### src/rtl/mult_issue_taint1bit.sv
// Issue stage for the taint-tracked sequential multiplier: operand-pair FIFO with
// per-field taint, a start/done handshake FSM and a sticky control-taint bit.
module mult_issue_taint1bit #(
  parameter int WIDTH = 128,
  parameter int DEPTH = 4
) (
  input  logic                     clk,
  input  logic                     rst,
  input  logic                     in_valid,
  input  logic                     in_valid_t,
  output logic                     in_ready,
  output logic                     in_ready_t,
  input  logic [WIDTH-1:0]         in_multiplier,
  input  logic                     in_multiplier_t,
  input  logic [WIDTH-1:0]         in_multiplicand,
  input  logic                     in_multiplicand_t,
  output logic                     start,
  output logic                     start_t,
  output logic [WIDTH-1:0]         multiplier,
  output logic                     multiplier_t,
  output logic [WIDTH-1:0]         multiplicand,
  output logic                     multiplicand_t,
  input  logic                     productDone,
  input  logic                     productDone_t,
  output logic                     busy,
  output logic                     busy_t,
  output logic [$clog2(DEPTH):0]   count
);

  localparam int AW = $clog2(DEPTH);
  localparam int CW = AW + 1;

  typedef enum logic [1:0] {S_IDLE, S_ISSUE, S_WAIT} state_t;

  state_t state_reg, state_next;

  logic [WIDTH-1:0] mem_a [DEPTH];
  logic [WIDTH-1:0] mem_b [DEPTH];
  logic [DEPTH-1:0] mem_at, mem_bt, mem_vt;

  logic [AW-1:0] wr_ptr_reg, rd_ptr_reg;
  logic [CW-1:0] count_reg;
  logic          pd_q_reg, pd_q_t_reg, ctrl_t_reg;

  logic push, pop, done, empty, head_vt, ctrl_t_next;

  assign in_ready = (count_reg != CW'(DEPTH));
  assign empty    = (count_reg == '0);
  assign push     = in_valid && in_ready;
  assign done     = productDone && !pd_q_reg;
  assign pop      = (state_reg == S_WAIT) && done;

  // Storage has no reset: an empty FIFO masks the head outputs to zero.
  always_ff @(posedge clk) begin
    if (push) begin
      mem_a[wr_ptr_reg]  <= in_multiplier;
      mem_b[wr_ptr_reg]  <= in_multiplicand;
      mem_at[wr_ptr_reg] <= in_multiplier_t;
      mem_bt[wr_ptr_reg] <= in_multiplicand_t;
      mem_vt[wr_ptr_reg] <= in_valid_t;
    end
  end

  always_comb begin
    multiplier     = '0;
    multiplicand   = '0;
    multiplier_t   = 1'b0;
    multiplicand_t = 1'b0;
    head_vt        = 1'b0;
    if (!empty) begin
      multiplier     = mem_a[rd_ptr_reg];
      multiplicand   = mem_b[rd_ptr_reg];
      multiplier_t   = mem_at[rd_ptr_reg];
      multiplicand_t = mem_bt[rd_ptr_reg];
      head_vt        = mem_vt[rd_ptr_reg];
    end
  end

  always_comb begin
    state_next = state_reg;
    case (state_reg)
      S_IDLE:  if (!empty) state_next = S_ISSUE;
      S_ISSUE: state_next = S_WAIT;
      S_WAIT:  if (done) state_next = S_IDLE;
      default: state_next = S_IDLE;
    endcase
  end

  // Control taint latches until the block drains completely with nothing arriving.
  always_comb begin
    ctrl_t_next = ctrl_t_reg;
    if (push && in_valid_t)
      ctrl_t_next = 1'b1;
    if ((state_reg == S_WAIT) && (productDone_t || pd_q_t_reg))
      ctrl_t_next = 1'b1;
    if ((state_reg == S_IDLE) && empty && !push)
      ctrl_t_next = 1'b0;
  end

  always_ff @(posedge clk) begin
    if (rst) begin
      state_reg  <= S_IDLE;
      wr_ptr_reg <= '0;
      rd_ptr_reg <= '0;
      count_reg  <= '0;
      pd_q_reg   <= 1'b0;
      pd_q_t_reg <= 1'b0;
      ctrl_t_reg <= 1'b0;
    end else begin
      state_reg  <= state_next;
      pd_q_reg   <= productDone;
      pd_q_t_reg <= productDone_t;
      ctrl_t_reg <= ctrl_t_next;
      if (push)
        wr_ptr_reg <= wr_ptr_reg + 1'b1;
      if (pop)
        rd_ptr_reg <= rd_ptr_reg + 1'b1;
      if (push && !pop)
        count_reg <= count_reg + 1'b1;
      else if (pop && !push)
        count_reg <= count_reg - 1'b1;
    end
  end

  assign start      = (state_reg == S_ISSUE);
  assign start_t    = start && (ctrl_t_reg || head_vt);
  assign in_ready_t = ctrl_t_reg;
  assign busy       = (state_reg != S_IDLE) || !empty;
  assign busy_t     = ctrl_t_reg;
  assign count      = count_reg;

endmodule

### config.mk
export PLATFORM = ihp-sg13g2
export DESIGN_NAME = mult_issue_taint1bit
export DESIGN_NICKNAME = d
export VERILOG_FILES = /design/src/rtl/mult_issue_taint1bit.sv
export SDC_FILE = /design/constraint.sdc
export NUM_CORES = 1
export LEC_CHECK = 0
export BUFFER_PORTS_ARGS = -buffer_cell sg13g2_buf_2
export CAP_MARGIN = 20
export CORE_UTILIZATION = 30
export DETAILED_ROUTE_END_ITERATION = 8
export GPL_ROUTABILITY_DRIVEN = 0
export SLEW_MARGIN = 20
export SYNTH_ARGS = -nofsm -noshare
export SYNTH_HDL_FRONTEND = slang
export SYNTH_SLANG_ARGS = --single-unit
### constraint.sdc
create_clock -name clk -period 2.4 [get_ports clk]
set_clock_uncertainty 0.2 [all_clocks]
set_input_delay 0.12 -clock clk [delete_from_list [all_inputs] [get_ports clk]]
set_output_delay 0.12 -clock clk [all_outputs]
set_load 0.02 [all_outputs]
==> results of run 1 <==
-- cell families after synthesis --
kind of cell | synth area share
AND/OR/NAND/NOR | 0.0310
multiplexers | 0.327
other | 0.0000820
AO/OA/AOI/OAI | 0.00129
buffers and inverters | 0.0593
XOR/XNOR | 0.000656
flip-flops | 0.581
-- Yosys cell counts --
cell type / n
sg13g2_a21o_1: 1
sg13g2_a21oi_1: 5
sg13g2_a21oi_2: 1
sg13g2_a221oi_1: 1
sg13g2_and3_1: 2
sg13g2_and3_2: 1
sg13g2_buf_1: 31
sg13g2_buf_16: 62
sg13g2_buf_2: 44
sg13g2_buf_4: 26
sg13g2_buf_8: 60
sg13g2_dfrbpq_1: 1050
sg13g2_inv_1: 3
sg13g2_inv_2: 1
sg13g2_mux2_1: 911
sg13g2_mux2_2: 126
sg13g2_mux4_1: 259
sg13g2_nand2_1: 4
sg13g2_nand2b_1: 2
sg13g2_nand3_1: 4
sg13g2_nand3b_1: 1
sg13g2_nor2_1: 10
sg13g2_nor2_2: 1
sg13g2_nor2b_1: 266
sg13g2_nor3_1: 3
sg13g2_nor4_1: 4
sg13g2_o21ai_1: 3
sg13g2_or2_1: 1
sg13g2_or2_2: 1
sg13g2_or3_1: 1
sg13g2_or3_2: 1
sg13g2_tiehi: 1
sg13g2_xnor2_1: 1
sg13g2_xor2_1: 3
-- repair_timing --
| action | 4_1_cts | 5_1_grt |
|---|---|---|
| hold buffers | 529 | 6 |
| endpoints found under the setup margin | 65 | 52 |
| resized for setup | 15 | 12 |
| gates cloned | 0 | 0 |
| hold endpoints to repair | 1050 | 17 |
-- cell type report --
cell class / instances / area [sq um]
fillers: 16900 / 177000
flip-flops and latches: 1050 / 51400
multi-input cells: 1613 / 31800
repair buffers: 1428 / 17200
clock buffers: 186 / 8440
tie cells: 1050 / 7620
inverters: 4 / 23.6
diodes: 1 / 5.44
-- metrics by stage --
step                power, mW  area (sq um)  cells  setup WS [ns]
finish                   58.6        117000   5332          0.282
global route             60.6        117000   5331       -0.00908
CTS                      58.9        116000   5325        0.00274
detailed placement       41.4         99300   4610          0.326
global placement         41.1         99300   4609          0.382
floorplan                39.0         96100   3940          0.898
-- layer usage --
metal   GRT usage  vias up  share of wire
Metal1          -    15600              -
Metal2      0.153    13400           0.51
Metal3      0.121      157           0.48
Metal4   0.000209        2         0.0056
Metal5          0        -       0.000039
-- power by group through the flow --
stage / Combinational, mW / Clock (mW) / Sequential, mW
6_report: 8.45 / 16.8 / 33.3
5_1_grt: 9.14 / 17.7 / 33.8
3_3_place_gp: 7.78 / 0 / 33.4
4_1_cts: 8.51 / 17.1 / 33.3
3_5_place_dp: 7.88 / 0 / 33.5
2_1_floorplan: 6.30 / 0 / 32.7
-- final timing paths --
| check | from | end | slack [ns] |
|---|---|---|---|
| hold reg to reg | state_reg[1] | state_reg[0] | 0.11 |
| setup reg to reg | count[1] | mem_a[1][10] | 0.42 |
| hold / removal | state_reg[1] | state_reg[0] | 0.11 |
| setup / recovery | count[0] | multiplier[75] | 0.28 |
-- cell usage in the layout, fill, tap and decap left out, types with 5 or more instances in the layout --
cell                  synthesis  final
sg13g2_buf_16                62    189
sg13g2_nor2b_1              266    266
sg13g2_buf_4                 26     35
sg13g2_nor2_1                10     10
sg13g2_mux2_2               126    126
sg13g2_dlygate4sd3_1          0    535
sg13g2_buf_8                 60     29
sg13g2_mux2_1               911    911
sg13g2_a21oi_1                5      5
sg13g2_buf_1                 31    201
sg13g2_buf_2                 44    625
sg13g2_mux4_1               259    259
sg13g2_tiehi                  1   1050
sg13g2_dfrbpq_1            1050   1050
-- worst max-delay path: stages (launching register included) --
cell and delay (ns):
sg13g2_dfrbpq_1 0.21, sg13g2_buf_1 0.14, sg13g2_nor3_2 0.15, sg13g2_buf_4 0.22, sg13g2_buf_1 0.17, sg13g2_buf_1 0.15, sg13g2_buf_1 0.16, sg13g2_nor2b_1 0.07
sg13g2_buf_2 0.10
==> results, run 1 <==
- The share of total power dissipated in combinational logic is 0.144.
- The final max-slew violation count came to 0.
- The detailed-routed wire length on Metal3 is 86500 um.
- The worst pin sits at a relative slew slack of 0.868.
- Setup repair after global routing could not meet its margin everywhere.
- At the worst endpoint, the arrival time is 1.80 ns.
- The number of different library cells used by synthesis comes to 34.
- On the final layout, the worst hold slack is between 0.1 and 0.15 ns.
- The area of the core is 293000 sq um.
- The worst supply voltage drop on vdd is around 15000 uV.
- The residual antenna-violating net count after detailed routing is 0.
- The estimated wirelength of the detail-placed design is approximately 130000 um.
- The wire length on Metal4 is 1010 um.
- The die covers around 330000 sq um.
- The internal cell power is around 48 mW.
- The switching share of power is 0.179.
- STA classifies the critical path endpoint as an output pin.
- The pin count of the biggest net entering global routing is 17.
- The clock period minus worst slack is ~2.1 ns.
- The via count of the first global-routing pass is 33300.
- The number of levels the H-tree was split into is 5.
- The final setup TNS is 0 ns.
- The analysis attributes to cell leakage a power of 12100 nW.
- For this run, the top clock speed supported by timing is 472 MHz.
- The count of vias placed by the detailed router is 29100.
- In the global route stage, overall resource usage came out at 0.0680.
- The clock edge transition at the registers on the reported setup and hold paths is 0.03 ns.
- The startpoint kind of the worst setup timing path is a flip-flop.
- The count of standard-cell rows is around 140.
- The share of the Yosys chip area taken by registers is 0.581.
- The register share of total power is 0.568.
- The kind of critical path is reg2out.
- After detailed routing, the average wire length per cell comes to 33.6 um.
- Global routing finished with a remaining overflow of 0.
- Port buffering added 530 buffers.
- Power spread over the standard cell area amounts to between 500 and 600 nW/um^2.
- A synthesized cell averages 30.6 sq um.
- The actual slew at the worst max-slew pin is 0.330 ns.
- The clock net in this run drives a total of 1050 sinks.
- Synthesis produced a netlist whose cell count is a little under 3000.
- Dividing the detail-routed via count by the number of cells gives 5.46.
- The fraction of final layout cells with drive strength greater than 1 is 0.190.
- The buffer count from post-CTS setup fixing is 0.
- After synthesis, the cell types taking the most area are sg13g2_dfrbpq_1, sg13g2_mux2_1, sg13g2_mux4_1.
- Dividing the final minimum period by the clock period gives 0.882.
- The number of design-rule violations left by the first detailed-router iteration is roughly 990.
- The initial antenna violation count is 2.
- The core utilization of the finished layout is 0.397.
- The final number of setup-violating endpoints is 0.
- During tapcell insertion the tool placed 0 well taps.
- The final hold violation count is 0.
- At the later pin of the worst-skew pair, clock insertion delay measures 0.44 ns.
- During I/O placement, the number of pins put on the boundary was 531.
- TritonCTS built the clock tree.
- The final net count is 5592.
- The largest registers in the layout are mem_a (512), mem_b (512).
- The die span in y is 578 um.
- The remaining routing DRC violations is 0.
- The clock network fraction of design power is 0.287.
- The die is 578 um wide.
- The number of clock buffers added by TritonCTS is 181.
- The total of warnings raised by yosys is 1.
- The cell depth of the worst hold path is 1.
- For this block, the routed nets add up to roughly 180000 um of wire.
- Before antenna repair, the detailed router went through 4 iterations.
- The worst reg-to-reg path cell count is 8.
- The root buffer cell chosen for the clock tree is sg13g2_buf_16.
- The most area-hungry cell type in the Yosys netlist is sg13g2_dfrbpq_1.
- The checks that failed: fanout limit.
- Along the worst path, the maximum fanout reaches 7.
- The clock passes through at most 4 buffers.
- The path class of the tightest hold or removal check is reg2reg.
- After detailed routing, the wire length on Metal2 is 91700 um.
- The number of max-fanout violations in the final report is 2.
- The initial standard-cell utilization of the core is 0.302.
- For the worst setup path, the data required time is 2.08 ns.
- The area share of the leading cell type in the synthesized netlist is 0.581.
- The area growth from synthesis to layout is 31.7%.
- The run finished, with violations left.
- Counting flops and latches in the post-synthesis netlist gives approximately 1100.
- Max-cap violations in this run came to 0.
- The cell area that synthesis handed to floorplanning was roughly 90000 sq um.
- The first-pass GRT wire length is ~260000 um.
- The net switching power figure is approximately 10 mW.
Note: power is estimated with default switching activity, not from simulation.
==> run 2: changes to the inputs <==
--- a/config.mk
+++ b/config.mk
@@ -10,6 +10,7 @@
 export CORE_UTILIZATION = 30
 export DETAILED_ROUTE_END_ITERATION = 8
 export GPL_ROUTABILITY_DRIVEN = 0
+export RECOVER_POWER = 25
 export SLEW_MARGIN = 20
 export SYNTH_ARGS = -nofsm -noshare
 export SYNTH_HDL_FRONTEND = slang
==> results, run 2 (synthesis gave the netlist of run 1 again) <==
- The estimated wirelength of the detail-placed design came to 134000 um (unchanged).
- The total routing resource utilization after global routing is 0.0680 (unchanged).
- RSZ-0062 raised after global routing: yes (unchanged).
- The count of input and output buffers is 530 (unchanged).
- The die span in y was 578 um (unchanged).
- The type of the tightest min-delay check is reg2reg (unchanged).
- Registers with the most flip-flops: mem_a (512), mem_b (512) (unchanged).
- Failing checks: fanout limit (unchanged).
- The final net count is 5592 (unchanged).
- The total number of clock tree sinks is 1050 (unchanged).
- The clock period minus worst slack was 2.12 ns (about the same).
- The count of max-cap constraint violations is 0 (unchanged).
- The count of standard-cell rows is 143 (unchanged).
- The number of design-rule violations left by the first detailed-router iteration was 958 (was 989).
- The initial standard-cell utilization of the core is 0.302 (unchanged).
- The fraction of final layout cells with drive strength greater than 1 is 0.189 (was 0.190).
- The first-pass detailed-route iteration total is 5 (was 4).
- The final hold violation count is 0 (unchanged).
- The actual slew at the worst max-slew pin came to 0.343 ns (was 0.330 ns).
- The worst relative slew slack is 0.863 (was 0.868).
- The share of the clock period used by the worst path after layout is 0.882 (about the same).
- The clock edge transition at the registers on the reported setup and hold paths is 0.03 ns (about the same).
- The total global routing overflow was 0 (unchanged).
- The cell leakage power was 12100 nW (about the same).
- The first-pass GRT wire length is 264000 um (unchanged).
- The worst path arrival time is 1.80 ns (about the same).
- The kind of end point of the critical path is an output pin (unchanged).
- The number of levels the H-tree was split into is 5 (unchanged).
- The maximum clock path buffer count is 4 (unchanged).
- The core utilization of the finished layout is 0.397 (about the same).
- The library cell used as clock root buffer is sg13g2_buf_16 (unchanged).
- The floorplan die width is 578 um (unchanged).
- The final number of setup-violating endpoints is 0 (unchanged).
- The kind of critical path was reg2out (unchanged).
- The required time of the critical path is 2.08 ns (about the same).
- Result of the run: finished with violations (unchanged).
- The well tap count is 0 (unchanged).
- The pin count of the biggest net entering global routing came to 17 (unchanged).
- The number of vias per cell was 5.46 (about the same).
- The area of the core was 293000 sq um (unchanged).
- The total routed wirelength is 179000 um (about the same).
- The startpoint kind of the worst setup timing path is a flip-flop (unchanged).
- The average detailed-routed wire length per instance is 33.6 um (about the same).
- The layout-stage area growth over the synthesis result is 31.6% (was 31.7%).
- The highest fanout seen on the critical path is 7 (unchanged).
- The remaining routing DRC violations is 0 (unchanged).
- The via count of the first global-routing pass is 33300 (unchanged).
- The worst hold slack is 0.113 ns (about the same).
- The number of buffers created by CTS is 181 (unchanged).
- Commonest non-fill, non-tap cells in the layout: sg13g2_dfrbpq_1, sg13g2_tiehi, sg13g2_mux2_1 (unchanged).
- The I/O pin count is 531 (unchanged).
- The residual antenna-violating net count after detailed routing is 0 (unchanged).
- The final total power was 58.6 mW (about the same).
- The power density of the placed cells is 503 nW/um^2 (about the same).
- The number of max-fanout violations in the final report came to 2 (unchanged).
- The initial antenna violation count is 2 (unchanged).
- The maximum clock rate is 473 MHz (was 472 MHz).
- The final max-slew violation count is 0 (unchanged).
- The worst supply voltage drop on vdd was 15300 uV (about the same).
- The count of vias placed by the detailed router was 29100 (about the same).
- The clock latency on the worst-skew pair is 0.44 ns (about the same).
- The floorplan die area is 334000 sq um (unchanged).
- The TritonCTS clock tree is built (unchanged).
run 2: through the flow:
step	std cells	setup WS (ns)	area, sq um	setup TNS (ns)
5_1_grt	5331	-0.00908	117000	-0.0152
3_5_place_dp	4610	0.326	99300	0
3_3_place_gp	4609	0.382	99300	0
6_report	5332	0.284	117000	0
2_1_floorplan	3940	0.898	96100	0
4_1_cts	5325	0.00274	116000	0
run 2: area by class of cell:
class                      count  area [sq um]
sequential                  1050         51400
fill                       16900        177000
inverter                       4          23.6
antenna                        1          5.44
multi-input combinational   1613         31800
tie                         1050          7620
timing repair buffer        1428         17200
clock buffer                 186          8440
run 2: layer usage:
layer	vias to the layer above	global-route usage	wire [um]
Metal1	15600	-	-
Metal2	13400	0.153	91700
Metal3	148	0.121	86500
Metal4	0	0.000209	897
Metal5	-	0	0
run 2: worst paths after layout:
kind,startpoint,endpoint,slack (ns),cells after the start
hold reg to reg,state_reg[1],state_reg[0],0.11,1
setup / recovery,count[0],multiplier[75],0.28,8
hold / removal,state_reg[1],state_reg[0],0.11,1
setup reg to reg,count[1],mem_a[1][10],0.34,8
run 2: critical path, stage by stage (launching register included):
cell	delay, ns
sg13g2_dfrbpq_1	0.21
sg13g2_buf_1	0.14
sg13g2_nor3_2	0.15
sg13g2_buf_4	0.22
sg13g2_buf_1	0.17
sg13g2_buf_1	0.15
sg13g2_buf_1	0.16
sg13g2_nor2b_1	0.07
sg13g2_buf_2	0.10
run 2: power by group:
part           internal, mW  total [mW]  switching (mW)
combinational          5.49        8.45            2.96
clock                  11.3        16.8            5.56
sequential             31.3        33.3            1.95
run 2: repair_timing:
item | 4_1_cts | 5_1_grt
hold endpoints to repair | 1050 | 17
hold buffers | 529 | 6
resized for setup | 15 | 12
setup buffers | 0 | 0
endpoints found under the setup margin | 65 | 52
==> run 3: changes to the inputs <==
--- a/config.mk
+++ b/config.mk
@@ -7,9 +7,10 @@
 export LEC_CHECK = 0
 export BUFFER_PORTS_ARGS = -buffer_cell sg13g2_buf_2
 export CAP_MARGIN = 20
-export CORE_UTILIZATION = 30
+export CORE_UTILIZATION = 27
 export DETAILED_ROUTE_END_ITERATION = 8
 export GPL_ROUTABILITY_DRIVEN = 0
+export MAX_ROUTING_LAYER = Metal4
 export RECOVER_POWER = 25
 export SLEW_MARGIN = 20
 export SYNTH_ARGS = -nofsm -noshare
==> results, run 3 (synthesis gave the netlist of run 1 again) <==
- The share of the clock period used by the worst path after layout was 0.910 (was 0.882).
- The final hold violation count is 0 (unchanged).
- The initial antenna violation count is 4 (was 2).
- The type of the tightest min-delay check is reg2reg (unchanged).
- The cell leakage power was 14200 nW (was 12100 nW).
- The instance count after placement with tap cells included was 4621 (was 4610).
- The instance area at placement is 99100 sq um (was 99300 sq um).
- The first-pass detailed-route iteration total was 4 (was 5).
- The fraction of final layout cells with drive strength greater than 1 was 0.179 (was 0.189).
- The final number of setup-violating endpoints is 0 (unchanged).
- The worst reg-to-reg path cell count is 7 (was 8).
- The residual antenna-violating net count after detailed routing was 0 (unchanged).
- The kind of end point of the critical path is a flip-flop (was output pin).
- The maximum clock rate is 458 MHz (was 473 MHz).
- The core utilization of the finished layout is 0.356 (was 0.397).
- The worst path arrival time is 2.30 ns (was 1.80 ns).
- The die span in y is 608 um (was 578 um).
- The number of cells in the finished layout apart from fillers is 5338 (was 5332).
- The first-pass GRT wire length came to 262000 um (was 264000 um).
- The number of design-rule violations left by the first detailed-router iteration is 1031 (was 958).
- The library cell used as clock root buffer is sg13g2_buf_16 (unchanged).
- The final total power is 58.6 mW (about the same).
- The worst supply voltage drop on vdd is 8500 uV (was 15300 uV).
- The number of levels the H-tree was split into was 5 (unchanged).
- The kind of cell adding the most delay to the critical path is buffers and inverters (unchanged).
- The remaining routing DRC violations came to 0 (unchanged).
- The sum of buffers and inverters on the critical path came to 3 (was 6).
- The I/O pin count is 531 (unchanged).
- Commonest non-fill, non-tap cells in the layout: sg13g2_tiehi, sg13g2_dfrbpq_1, sg13g2_mux2_1 (was sg13g2_dfrbpq_1, sg13g2_tiehi, sg13g2_mux2_1).
- The floorplan die area was 369000 sq um (was 334000 sq um).
- The delay of the slowest cell on the worst path was 0.40 ns (was 0.22 ns).
- The floorplan die width is 608 um (was 578 um).
- The cell depth of the worst hold path was 1 (unchanged).
- The layout-stage area growth over the synthesis result is 31.1% (was 31.6%).
- The average detailed-routed wire length per instance is 33.5 um (was 33.6 um).
- The total routed wirelength is 179000 um (about the same).
- The count of max-cap constraint violations is 0 (unchanged).
- The most numerous cell on the critical path is sg13g2_buf_1 (unchanged).
- Leaving out fill and tap cells, the most frequent cell in the layout is sg13g2_tiehi.
- The clock edge transition at the registers on the reported setup and hold paths was 0.02 ns (was 0.03 ns).
- The total global routing overflow was 0 (unchanged).
- The total number of clock tree sinks is 1050 (unchanged).
- The required time of the critical path came to 2.51 ns (was 2.08 ns).
- The TritonCTS clock tree is built (unchanged).
- The final instance area came to 116000 sq um (was 117000 sq um).
- The number of buffers created by CTS is 181 (unchanged).
- The final max-slew violation count came to 0 (unchanged).
- The number of max-fanout violations in the final report is 1 (was 2).
- List of cells traversed by the critical path: buf_2 -> nor2_1 -> a21oi_1 -> and3_2 -> buf_1 -> buf_1 -> mux2_1 (was buf_1 -> nor3_2 -> buf_4 -> buf_1 -> buf_1 -> buf_1 -> nor2b_1 -> buf_2).
- Result of the run: finished with violations (unchanged).
- The via count of the first global-routing pass is 33200 (was 33300).
- The number of vias per cell came to 5.45 (was 5.46).
- The worst hold slack is 0.108 ns (was 0.113 ns).
- The area of the core is 327000 sq um (was 293000 sq um).
- The startpoint kind of the worst setup timing path is a flip-flop (unchanged).
- The well tap count is 0 (unchanged).
- The maximum clock path buffer count is 4 (unchanged).
- Failing checks: fanout limit (unchanged).
- The count of vias placed by the detailed router is 29100 (about the same).
- The pin count of the biggest net entering global routing is 17 (unchanged).
- Registers with the most flip-flops: mem_a (512), mem_b (512) (unchanged).
- The number of cells on the critical path is 7 (was 8).
- The combined area of the multi-input logic cells is 31800 sq um (about the same).
- The actual slew at the worst max-slew pin came to 0.419 ns (was 0.343 ns).
- The total routing resource utilization after global routing is 0.0840 (was 0.0680).
- The initial standard-cell utilization of the core came to 0.271 (was 0.302).
- The final setup TNS is 0 ns (unchanged).
- The power density of the placed cells was 505 nW/um^2 (was 503 nW/um^2).
- The storage element area is 51400 sq um (about the same).
- The final net count is 5594 (was 5592).
- The count of standard-cell rows came to 151 (was 143).
- The worst relative slew slack is 0.833 (was 0.863).
- The post-placement worst setup slack is 0.338 ns (was 0.326 ns).
- The post-route worst setup slack came to 0.215 ns (was 0.284 ns).
- The estimated wirelength of the detail-placed design is 133000 um (was 134000 um).
- The slowest library cell on the worst path is sg13g2_and3_2 (was sg13g2_buf_4).
- The clock period minus worst slack is 2.19 ns (was 2.12 ns).
- The kind of critical path is reg2reg (was reg2out).
- The number of fill cells in the layout came to 19500 (was 16900).
- RSZ-0062 raised after global routing: no (was yes).
- The count of input and output buffers is 530 (unchanged).
- The clock latency on the worst-skew pair is 0.44 ns (about the same).
- The highest fanout seen on the critical path is 8 (was 7).
## run 3: cell types whose count changed in the layout (fill, tap and decap cells not counted), moves of 2 or more
cell / delta
sg13g2_antennanp: +2
sg13g2_buf_1: +66
sg13g2_buf_16: -3
sg13g2_buf_2: -28
sg13g2_buf_4: -18
sg13g2_buf_8: -4
sg13g2_dlygate4sd3_1: -11
## run 3: routing by layer
metal / global-route usage / routed length [um] / vias to the layer above
Metal1: - / - / 15600
Metal2: 0.144 / 95200 / 13400
Metal5: - / 0 / -
Metal3: 0.103 / 82100 / 126
Metal4: 0.000476 / 1320 / 0
## run 3: area by class of cell
type / count / share of cell area
Antenna cell: 3 / 0.000141
Tie cell: 1050 / 0.0656
Clock buffer: 186 / 0.0725
Clock inverter: 2 / 0.000109
Inverter: 4 / 0.000203
Timing Repair Buffer: 1430 / 0.144
Multi-Input combinational cell: 1613 / 0.274
Sequential cell: 1050 / 0.443
## run 3: what timing repair did
item,CTS,global route
hold buffers,524,0
setup buffers,0,2
endpoints found under the hold margin,1050,0
pin swaps,0,1
gates resized for setup,9,24
setup endpoints to repair,99,123
## run 3: power breakdown
| group | internal [mW] | switching (mW) |
|---|---|---|
| clock | 11.3 | 5.62 |
| sequential | 31.3 | 1.97 |
| combinational | 5.44 | 2.94 |
| total | 48.0 | 10.5 |
## run 3: worst reg2reg max path, stage delays in order, from the launching register on
cell	delay, ns
sg13g2_dfrbpq_1	0.19
sg13g2_buf_2	0.13
sg13g2_nor2_1	0.09
sg13g2_a21oi_1	0.27
sg13g2_and3_2	0.40
sg13g2_buf_1	0.27
sg13g2_buf_1	0.29
sg13g2_mux2_1	0.22
## run 3: worst paths after layout
check | start | endpoint | slack (ns)
max | count[0] | mem_b[1][102] | 0.21
min reg2reg | state_reg[1] | state_reg[0] | 0.11
min | state_reg[1] | state_reg[0] | 0.11
max reg2reg | count[0] | mem_b[1][102] | 0.21
